### config.mk
export PLATFORM = ihp-sg13g2
export DESIGN_NAME = dram_tester
export DESIGN_NICKNAME = d
export VERILOG_FILES = /design/src/rtl/dram_tester.sv
export SDC_FILE = /design/constraint.sdc
export NUM_CORES = 1
export LEC_CHECK = 0
export ABC_CLOCK_PERIOD_IN_PS = 1770
export BUFFER_PORTS_ARGS = -buffer_cell sg13g2_buf_2
export CORE_UTILIZATION = 57
export DETAILED_ROUTE_END_ITERATION = 6
export PLACE_DENSITY = 0.94
export SETUP_SLACK_MARGIN = 0.05
export SYNTH_ARGS = -nofsm -noshare
export SYNTH_HDL_FRONTEND = slang
export SYNTH_SLANG_ARGS = --single-unit
### constraint.sdc
create_clock -name clka -period 1.77 [get_ports clka]
set_input_delay 0.2655 -clock clka [delete_from_list [all_inputs] [get_ports clka]]
set_output_delay 0.2655 -clock clka [all_outputs]
set_load 0.02 [all_outputs]
### src/rtl/dram_tester.sv
// Block-RAM test engine: writes P(a), reads it back and compares, then repeats
// with ~P(a). It reports pass/fail, a saturating error count and the first bad beat.
module dram_tester #(
  parameter int unsigned       ADDR_W = 15,
  parameter int unsigned       DATA_W = 8,
  parameter int unsigned       RD_LAT = 1,
  parameter logic [DATA_W-1:0] SEED   = 8'hA5
) (
  input  logic              clka,
  input  logic              rst,
  input  logic              start,
  output logic              busy,
  output logic              done,
  output logic              pass,
  output logic [15:0]       err_count,
  output logic [ADDR_W-1:0] first_err_addr,
  output logic [DATA_W-1:0] first_err_exp,
  output logic [DATA_W-1:0] first_err_got,
  output logic              wea,
  output logic [ADDR_W-1:0] addra,
  output logic [DATA_W-1:0] dina,
  input  logic [DATA_W-1:0] douta
);

  localparam int unsigned CW = (RD_LAT > 1) ? $clog2(RD_LAT) : 1;
  localparam int unsigned PW = (ADDR_W > 2 * DATA_W) ? ADDR_W : 2 * DATA_W;

  typedef enum logic [2:0] {IDLE, WR, RD, FLUSH, DONE} state_t;

  state_t            state, state_n;
  logic              ph, ph_n;
  logic [ADDR_W-1:0] addr, addr_n;
  logic [CW-1:0]     fcnt, fcnt_n;
  logic              wea_n;
  logic [ADDR_W-1:0] addra_n;
  logic [DATA_W-1:0] dina_n;
  logic [DATA_W-1:0] exp_n;
  logic              issue_n;
  logic              kick;

  // Issue stage travels with addra; the RD_LAT-deep line then lines it up with douta.
  logic              iss_v;
  logic [ADDR_W-1:0] iss_a;
  logic [DATA_W-1:0] iss_e;
  logic              line_v [RD_LAT];
  logic [ADDR_W-1:0] line_a [RD_LAT];
  logic [DATA_W-1:0] line_e [RD_LAT];
  logic              mism;

  function automatic logic [DATA_W-1:0] pattern(input logic [ADDR_W-1:0] a);
    logic [PW-1:0] w;
    w = PW'(a);
    return w[DATA_W-1:0] ^ w[2*DATA_W-1:DATA_W] ^ SEED;
  endfunction

  always_comb begin
    state_n = state;
    ph_n    = ph;
    addr_n  = addr;
    fcnt_n  = fcnt;
    wea_n   = 1'b0;
    addra_n = '0;
    dina_n  = '0;
    issue_n = 1'b0;
    kick    = 1'b0;
    exp_n   = ph ? ~pattern(addr) : pattern(addr);
    case (state)
      IDLE, DONE: begin
        if (start) begin
          kick    = 1'b1;
          state_n = WR;
          ph_n    = 1'b0;
          addr_n  = '0;
        end
      end
      WR: begin
        wea_n   = 1'b1;
        addra_n = addr;
        dina_n  = exp_n;
        addr_n  = addr + 1'b1;
        if (addr == '1) state_n = RD;
      end
      RD: begin
        addra_n = addr;
        issue_n = 1'b1;
        addr_n  = addr + 1'b1;
        if (addr == '1) begin
          state_n = FLUSH;
          fcnt_n  = '0;
        end
      end
      FLUSH: begin
        fcnt_n = fcnt + 1'b1;
        if (fcnt == CW'(RD_LAT - 1)) begin
          state_n = ph ? DONE : WR;
          ph_n    = 1'b1;
        end
      end
      default: state_n = IDLE;
    endcase
  end

  always_comb mism = line_v[RD_LAT-1] && (douta != line_e[RD_LAT-1]);

  always_ff @(posedge clka) begin
    if (rst) begin
      state <= IDLE;
      ph    <= 1'b0;
      addr  <= '0;
      fcnt  <= '0;
      wea   <= 1'b0;
      addra <= '0;
      dina  <= '0;
      busy  <= 1'b0;
      done  <= 1'b0;
      iss_v <= 1'b0;
      iss_a <= '0;
      iss_e <= '0;
      for (int unsigned i = 0; i < RD_LAT; i++) begin
        line_v[i] <= 1'b0;
        line_a[i] <= '0;
        line_e[i] <= '0;
      end
    end else begin
      state <= state_n;
      ph    <= ph_n;
      addr  <= addr_n;
      fcnt  <= fcnt_n;
      wea   <= wea_n;
      addra <= addra_n;
      dina  <= dina_n;
      busy  <= (state_n == WR) || (state_n == RD) || (state_n == FLUSH);
      // The last compare lands one edge after DONE is entered, so done follows it.
      done  <= (state == DONE) && !kick;
      iss_v <= issue_n;
      iss_a <= addr;
      iss_e <= exp_n;
      line_v[0] <= iss_v && !kick;
      line_a[0] <= iss_a;
      line_e[0] <= iss_e;
      for (int unsigned i = 1; i < RD_LAT; i++) begin
        line_v[i] <= line_v[i-1] && !kick;
        line_a[i] <= line_a[i-1];
        line_e[i] <= line_e[i-1];
      end
    end
  end

  always_ff @(posedge clka) begin
    if (rst || kick) begin
      err_count      <= '0;
      first_err_addr <= '0;
      first_err_exp  <= '0;
      first_err_got  <= '0;
    end else if (mism) begin
      if (err_count != '1) err_count <= err_count + 1'b1;
      if (err_count == '0) begin
        first_err_addr <= line_a[RD_LAT-1];
        first_err_exp  <= line_e[RD_LAT-1];
        first_err_got  <= douta;
      end
    end
  end

  always_comb pass = done && (err_count == '0);

endmodule

# Word-level counts from Yosys, hierarchy flattened
# Memory sizes are Yosys's and may differ from the RTL's. A register that Yosys moved wholly into a read port is not among the register bits.
# Cells that the tools add are included.
# totals
regBits	102
latchBits	0
ramBits	24
mem_bits_ro	0
in_bits	11
out_inout_bits	74
elab_cells	91
memories	3
# mem_list
name	words	width	rd	rd_ports_with_merged_regs	write_ports	line	text
line_a	1	15	1	1	1	46	logic [ADDR_W-1:0] line_a [RD_LAT];
line_e	1	8	1	0	1	47	logic [DATA_W-1:0] line_e [RD_LAT];
line_v	1	1	1	0	1	45	logic line_v [RD_LAT];
# classes
addsub	3
mul	0
div	0
n_lt_le_gt_ge	0
n_eq_ne	13
n_shift	0
mux	27
bitwise_logic	5
n_reduce_logical	25
# op_table
op	n
$mux 15	2
$pmux 15 s2	1
$add 16x1->16 const B	1
$logic_not 16->1	1
$mux 8	2
$ne 16x16->1 const B	1
$add 15x1->15 const B	1
$eq 15x15->1 const B	1
$mux 3	5
$reduce_or 15->1	1
$mux 1	14
$eq 3x2->1 const B	4
$pmux 3 s4	1
$ne 8x8->1	1
$not 8->8	1
$reduce_and 2->1	4
$reduce_or 2->1	4
$reduce_or 8->1	1
$xor 8x7->8	1
$eq 3x1->1 const B	2
$ne 2x2->1 const B	3
$reduce_bool 2->1	3
$logic_and 1x1->1	4
$not 4->4	1
9 further kinds	13

# Logic depth before layout (Yosys ltp)
# Gate-level depths: netlist of run 1.
# depth
ltp_word	6
depth_mapped	9
mapped_depth_nobuf	5

# Worst setup path after synthesis of run 1
# Ideal clock, no wire load.
# synth_path
path_type	reg-to-reg
from	register err_count[0]
to	register err_count[13]
setup_time_ns	0.122
arrival_ns	1.193
required_time_ns	1.648
path_slack_ns	0.455
stages_incl_launch_ff	9
n_path_buf	3
period_less_slack_ns	1.315
cell_sequence	dfrbpq_1 buf_8 and4_1 buf_8 and4_1 buf_8 nand3_1 nor3_2 mux2_1
# synth_between
elab_chain_cells	2
word_cells_on_any_way	3
cone_classes	1 x add/sub; 1 x eq/ne; 1 x reduce/logical
# synth_rtl
item	line	text
from (decl)	15	output logic [15:0] err_count,
from (signal assigned)	156	if (err_count != '1) err_count <= err_count + 1'b1;
branches (longest 2 deep; another with $add 16x1->16)	-	
# Parallel ways; which one is timed is not known.
# A chain may end at the register's enable or synchronous reset.

# Worst setup path in the final report of run 1
# layout_path
from	register err_count[10]
to	register first_err_got[7]
# layout_between
elab_chain_cells	2
# layout_rtl
item	line	text
$logic_not 16->1	157	if (err_count == '0) begin
$reduce_and 2->1 (no source line)	-	
to (signal assigned)	160	first_err_got <= douta;
to (decl)	18	output logic [DATA_W-1:0] first_err_got,
# Every way passes these cells.

==> implementation parameters, run 1 <==
Parameter                              Value

Setup path
  Worst setup EP type ... flop
  Required time reported for the critical path endpoint ... 2.01 ns
  Capture point of the worst reg-to-reg path ... first_err_got[7]$_SDFFE_PP0P_
  Cell depth of the worst flop-to-flop path ... 6
  Slack of the worst reg-to-reg path ... 0.15 ns
  CP max FO ... 7
  Data arrival at the endpoint of the critical path ... 1.85 ns
  CP Launch Type ... flop
  Crit Reg-Reg Startpoint ... err_count[10]$_SDFFE_PP0P_
  Critical path class ... reg2reg

Timing
  Fraction of the cycle the final worst path needs ... 91.2%
  Worst rel slew slack ... 85.9%
  Total of endpoints with negative setup slack in the final report ... 0
  Final hold viol count ... 0
  Achievable frequency ... 619 MHz
  Max-slew violation count ... 0
  Setup Skew ... 0.0211 ns
  Clock period minus worst slack ... 1.62 ns
  Setup repair after global routing missed its margin ... false
  Number of max-fanout violations in the final report ... 1
  Total negative slack ... 0 ns
  Actual transition at the worst max-transition pin ... 0.352 ns

Hold path
  Min-Delay Startpoint ... douta[4]
  Hold Path Cell Cnt ... 3
  Path category of the worst min-delay check ... in2reg
  Hold Path End ... first_err_got[4]$_SDFFE_PP0P_

Yosys
  Sequential-to-total area share from yosys stat ... 60.6%
  Post-synthesis instance total ... 600
  Portion of synthesized cell area occupied by the leading cell type ... 60.6%
  Mean area per synthesized cell ... 19.0 um^2
  Number of synthesized register bits ... 141
  Top area cells in the synthesized netlist ... dfrbpq_1 61%, a21oi_1 5.1%, nor2b_1 4.1%, o21ai_1 4.1%, nand3_1 4.0%
  Library cell with the largest summed area after synthesis ... dfrbpq_1
  Post-synthesis instance area ... 0.0114 mm^2
  Distinct cell type count of the synthesized netlist ... 32
  Yosys warning total ... 1
  Main synth FF type ... dfrbpq_1

Routing
  Number of DRC markers after the initial detailed-route iteration ... 479
  Antenna viol nets, final ... 0
  First-pass iteration count of the detailed router ... 5
  Sum of routed wire length over all layers ... 24.8 mm
  Routed via count divided by cell count ... 6.16
  Detailed-route via count ... 5,474
  Routed len/inst ... 27.9 um
  DRC errors left ... 0

Pwr
  Internal power of the cells ... 0.00710 W
  Peak supply drop ... 0.00844 V
  Total leakage power ... 435 nW
  Post-layout power ... 0.00844 W
  Net load switching power ... 0.00134 W
  Share of total power in combinational logic ... 2.4%
  Sequential Power Share ... 51.6%
  Clock network fraction of total power ... 46.0%
  Switching Fraction ... 15.9%
  Power per cell area ... 577 mW/mm^2

CTS
  CTS tree ... done
  Bufs on Longest Clock Path ... 3
  H-tree depth reported by CTS ... 5
  TritonCTS sink count ... 141
  Root Buffer Master ... buf_8
  Worst-path clk slew ... 0.03 ns
  Clock buffers created by TritonCTS ... 49
  Clock latency on the worst-skew pair ... 0.38 ns

Floorplan
  Std cell rows ... 37
  Initial core utilization ... 57.7%
  Die ar. ... 0.0311 mm^2
  Die Y-Extent ... 176 um
  Boundary pin count ... 85
  Total core area ... 0.0197 mm^2
  Well-Tap Cells ... 0
  Width of the chip ... 176 um

Final layout
  ANT cells ... 0
  Layout net count ... 888
  Fill cell count ... 752
  Ratio of cells with drive above 1 in the final layout ... 16.8%
  Commonest cells after routing, fill and taps aside ... 141 x dfrbpq_1, 141 x tiehi, 88 x buf_2
  Layout area overhead ... 28.5%
  Area of all placed cells without fillers ... 0.0146 mm^2
  Sequential standard cell area ... 0.00691 mm^2
  Area taken by multi-input logic gates ... 0.00388 mm^2

Placement
  HPWL Detailed ... 14.9 mm
  Final weighted congestion in routability-driven placement ... 0.472
  Buffers on Ports ... 84
  Area after DPL ... 0.0131 mm^2

Global route
  Number of antenna violations at the first check in global routing ... 0
  Vias in the first global route ... 5,298
  Wire length of the first global-routing pass ... 38.0 mm
  Pin count of the biggest net entering global routing ... 17
  All-layer global routing usage ... 10.8%
  Overflow left after global routing ... 0

Run status
  Violated checks ... fanout limit
  Result of the run ... finished, violations left

Run
  Max-cap violations ... 0
[cells by family after synthesis]
group	count (synthesis)	synth area share (%)
xor gates and xnor gates	24	3.06
buffers and inverters	67	5.25
DFF	141	60.6
AOI/OAI and AO/OA	132	11.1
muxes	5	0.796
other	1	0.0637
and+or+nand+nor	230	19.1
[through the flow]
step	hold WS, ns	instances	utilization, %	setup WS [ns]
3_3_place_gp	0.245	825	66.2	0.280
6_report	0.0830	888	74.2	0.155
2_1_floorplan	0.244	740	-	0.455
3_5_place_dp	0.248	825	66.2	0.265
5_1_grt	0.0479	888	74.2	0.125
4_1_cts	0.0540	887	74.2	0.0618
[how the worst max path moves through the flow]
stage	startpoint	to	slack (ns)	depth (start not counted)
2_1_floorplan	err_count[0]$_SDFFE_PP0P_	err_count[13]$_SDFFE_PP0P_	0.45	8
3_3_place_gp	douta[7]	err_count[2]$_SDFFE_PP0P_	0.28	8
3_5_place_dp	douta[7]	err_count[2]$_SDFFE_PP0P_	0.27	8
4_1_cts	err_count[10]$_SDFFE_PP0P_	pass	0.06	4
5_1_grt	err_count[5]$_SDFFE_PP0P_	pass	0.13	4
6_report	err_count[10]$_SDFFE_PP0P_	first_err_got[7]$_SDFFE_PP0P_	0.15	6
[sequential cells by signal, indices dropped and copies added, names as in the netlist, 3 cells and up]
register,cells
state,3
err_count,16
addra,15
first_err_addr,15
first_err_exp,8
line_a,15
first_err_got,8
line_e,8
iss_e,8
dina,8
iss_a,15
addr,15
[cells in the mapped netlist, types with 4 or more instances]
library cell  number
or2_1              5
xnor2_1           15
a21oi_1           64
nand3_1           50
nand4_1            9
a221oi_1           4
and2_1            21
buf_1             19
and3_1             4
inv_1             16
nand2b_1           9
dfrbpq_1         141
buf_2             25
nand2_1           10
nand3b_1           4
buf_8              5
o21ai_1           51
a21o_1            11
nor2_1            33
nor3_1             7
mux2_1             5
nor2b_1           52
nor4_1             7
and4_1             7
xor2_1             9
[timing repair]
action | CTS | global route
setup endpoints to repair | 1 | 1
gates resized for setup | 1 | 0
hold buffers | 0 | 0
setup buffers | 0 | 1
pin swaps | 0 | 1
[worst max-delay path, stage by stage (launching register included)]
cell and delay [ns]:
dfrbpq_1 0.23, nor4_1 0.28, and4_2 0.25, buf_1 0.19, buf_1 0.21, nand3_1 0.18, a21oi_1 0.13
[layout make-up]
cell class | instances | area share [%]
Clock buffer | 49 | 10.3
Clock inverter | 13 | 0.483
Inverter | 16 | 0.595
Multi-Input combinational cell | 391 | 26.5
Sequential cell | 141 | 47.2
Tie cell | 141 | 6.99
Timing Repair Buffer | 137 | 7.98
[power groups by stage]
stage | clock network [W] | logic, W | registers (W)
6_report | 0.00388 | 0.000203 | 0.00436
5_1_grt | 0.00407 | 0.000224 | 0.00436
4_1_cts | 0.00390 | 0.000187 | 0.00436
3_5_place_dp | 0 | 0.000178 | 0.00439
3_3_place_gp | 0 | 0.000174 | 0.00439
2_1_floorplan | 0 | 0.000129 | 0.00439
[metal layers]
layer   wire, um  up-vias  share of wire [%]  global-route usage (%)
Metal2     13700     2575                 55                    30.7
Metal1         -     2595                  -                       -
Metal3      9130      300                 37                    13.7
Metal4      1980        4                8.0                    1.03
Metal5        22        -              0.089                       0
No activity file was read; power rests on OpenSTA's default activity.
==> run 2, diff against run 1 <==
- CORE_UTILIZATION: 57 -> 50
- PLACE_DENSITY: 0.94 -> 0.85
==> run 2 against run 1 <==
Against the previous run:
- the run still ends with fanout limit unresolved
- largest power group unchanged
- fmax is 0.54% higher
- routed wire length is 20% lower
- largest cell class unchanged
- clock skew is 0.0095 ns lower
- via count is 12% lower
- combinational power is 8% lower
- power is 0.64% lower
- setup slack better by 0.0086 ns
- critical path type is now reg2out
==> implementation parameters, run 2 (synthesis gave the netlist of run 1 again) <==
Parameter                              Value

Setup path
  Delay of the slowest cell on the worst path ... 0.32 ns
  Sum of buffers and inverters on the critical path ... 1
  Critical path class ... reg2out
  Worst-path cell with the longest stage delay ... and4_2
  Critical path, cell by cell ... nor4_1 -> and4_2 -> and2_1 -> buf_2
  Required time reported for the critical path endpoint ... 1.50 ns
  CP Launch Type ... flop
  CP max FO ... 8
  Cell class contributing the biggest share of worst-path delay ... simple AND/OR/NAND/NOR gates
  Worst setup EP type ... primary output
  Data arrival at the endpoint of the critical path ... 1.34 ns

Final layout
  Layout net count ... 886
  Top register by number of flip-flops ... err_count
  Area of all placed cells without fillers ... 0.0146 mm^2
  Post-layout utilization of the core ... 66.0%
  Largest register FFs ... 16
  Layout area overhead ... 28.3%
  Commonest cells after routing, fill and taps aside ... 141 x dfrbpq_1, 141 x tiehi, 88 x buf_2
  ANT cells ... 0
  Ratio of cells with drive above 1 in the final layout ... 16.7%

Global route
  Wire length of the first global-routing pass ... 31.6 mm
  Pin count of the biggest net entering global routing ... 17
  Number of antenna violations at the first check in global routing ... 0
  Overflow left after global routing ... 0
  All-layer global routing usage ... 7.95%
  Vias in the first global route ... 4,933

CTS
  CTS tree ... done
  H-tree depth reported by CTS ... 5
  Number of buffers added to fix hold violations after cts ... 0
  Worst-path clk slew ... 0.03 ns
  Root Buffer Master ... buf_8
  Clock latency on the worst-skew pair ... 0.37 ns
  TritonCTS sink count ... 141
  Bufs on Longest Clock Path ... 3
  Clock buffers created by TritonCTS ... 49

Floorplan
  Width of the chip ... 186 um
  Initial core utilization ... 51.5%
  Well-Tap Cells ... 0
  Die Y-Extent ... 186 um
  Boundary pin count ... 85
  Std cell rows ... 39
  Total core area ... 0.0221 mm^2
  Die ar. ... 0.0346 mm^2

Placement
  Final weighted congestion in routability-driven placement ... 0.470
  Area after DPL ... 0.0130 mm^2
  HPWL Detailed ... 14.3 mm
  Buffers on Ports ... 84

Pwr
  Peak supply drop ... 0.00621 V
  Power per cell area ... 574 mW/mm^2
  Total leakage power ... 568 nW

Routing
  Antenna viol nets, final ... 0
  DRC errors left ... 0
  Routed Metal2 length ... 11.1 mm
  Detailed-route via count ... 4,806
  Number of DRC markers after the initial detailed-route iteration ... 267
  First-pass iteration count of the detailed router ... 6
  Routed via count divided by cell count ... 5.42
  Uppermost signal routing layer after detailed routing ... Metal4
  Sum of routed wire length over all layers ... 19.8 mm
  Metal4 Routed Length ... 485 um
  Routed len/inst ... 22.3 um
  Metal3 WL post-DR ... 8.15 mm

Run status
  Result of the run ... finished, violations left
  Violated checks ... fanout limit

Timing
  Actual transition at the worst max-transition pin ... 0.385 ns
  Clock period minus worst slack ... 1.61 ns
  Fin Hold WS ... 0.0869 ns
  Fraction of the cycle the final worst path needs ... 90.8%
  Max-slew violation count ... 0
  Worst rel slew slack ... 84.6%
  Achievable frequency ... 622 MHz
  Setup repair after global routing missed its margin ... false
  Total of endpoints with negative setup slack in the final report ... 0
  Number of max-fanout violations in the final report ... 1
  Setup Skew ... 0.0116 ns
  Final hold viol count ... 0
  Total negative slack ... 0 ns

Hold path
  Path category of the worst min-delay check ... in2reg

Run
  Max-cap violations ... 0
-- run 2: changes by cell type in the layout (fill, tap and decap cells not counted), sizes merged --
cell  before  now
buf      186  184
-- run 2: worst paths after layout --
path                         startpoint                            end  slack [ns]  cells after the start
min                            douta[7]  first_err_got[7]$_SDFFE_PP0P_        0.09                      3
max reg2reg   err_count[0]$_SDFFE_PP0P_      err_count[2]$_SDFFE_PP0P_        0.31                      6
min reg2reg         iss_e[0]$_SDFF_PP0_        line_e[0][0]$_SDFF_PP0_        0.25                      1
max          err_count[14]$_SDFFE_PP0P_                           pass        0.16                      4
-- run 2: repair_timing --
item                                    CTS  global route
gates resized for setup                   0             1
endpoints found under the hold margin     0             0
setup buffers                             0             0
endpoints found under the setup margin    0             1
-- run 2: stage by stage --
stage | std cells | total power, W | setup slack [ns]
2_1_floorplan | 740 | 0.00452 | 0.455
3_3_place_gp | 824 | 0.00457 | 0.284
3_5_place_dp | 824 | 0.00457 | 0.226
4_1_cts | 886 | 0.00842 | 0.0958
5_1_grt | 886 | 0.00861 | 0.0797
6_report | 886 | 0.00839 | 0.164
-- run 2: layout make-up --
type	instances	area, um^2
fillers	1019	7520
clock buffers	49	1500
clock inverters	13	70.8
repair buffers	135	1150
inverters	16	87.1
flip-flops and latches	141	6910
tie cells	141	1020
multi-input cells	391	3880
-- run 2: power breakdown --
part / total, W / switching (W) / internal [W]
clock network: 0.00384 / 0.00115 / 0.00270
logic: 0.000187 / 0.000132 / 0.0000543
registers: 0.00436 / 0.00000968 / 0.00435
-- run 2: tightest hold or removal path, delay by kind of cell --
family,cells,cell delay (ns)
buffers and inverters,1,0.07
AND/OR/NAND/NOR,1,0.04
AO/OA/AOI/OAI,1,0.05
-- run 2: per-layer routing --
layer | vias up | track usage [%]
Metal3 | 114 | 11.6
Metal4 | 0 | 0.0389
Metal5 | - | 0
Metal1 | 2595 | -
Metal2 | 2097 | 21.1
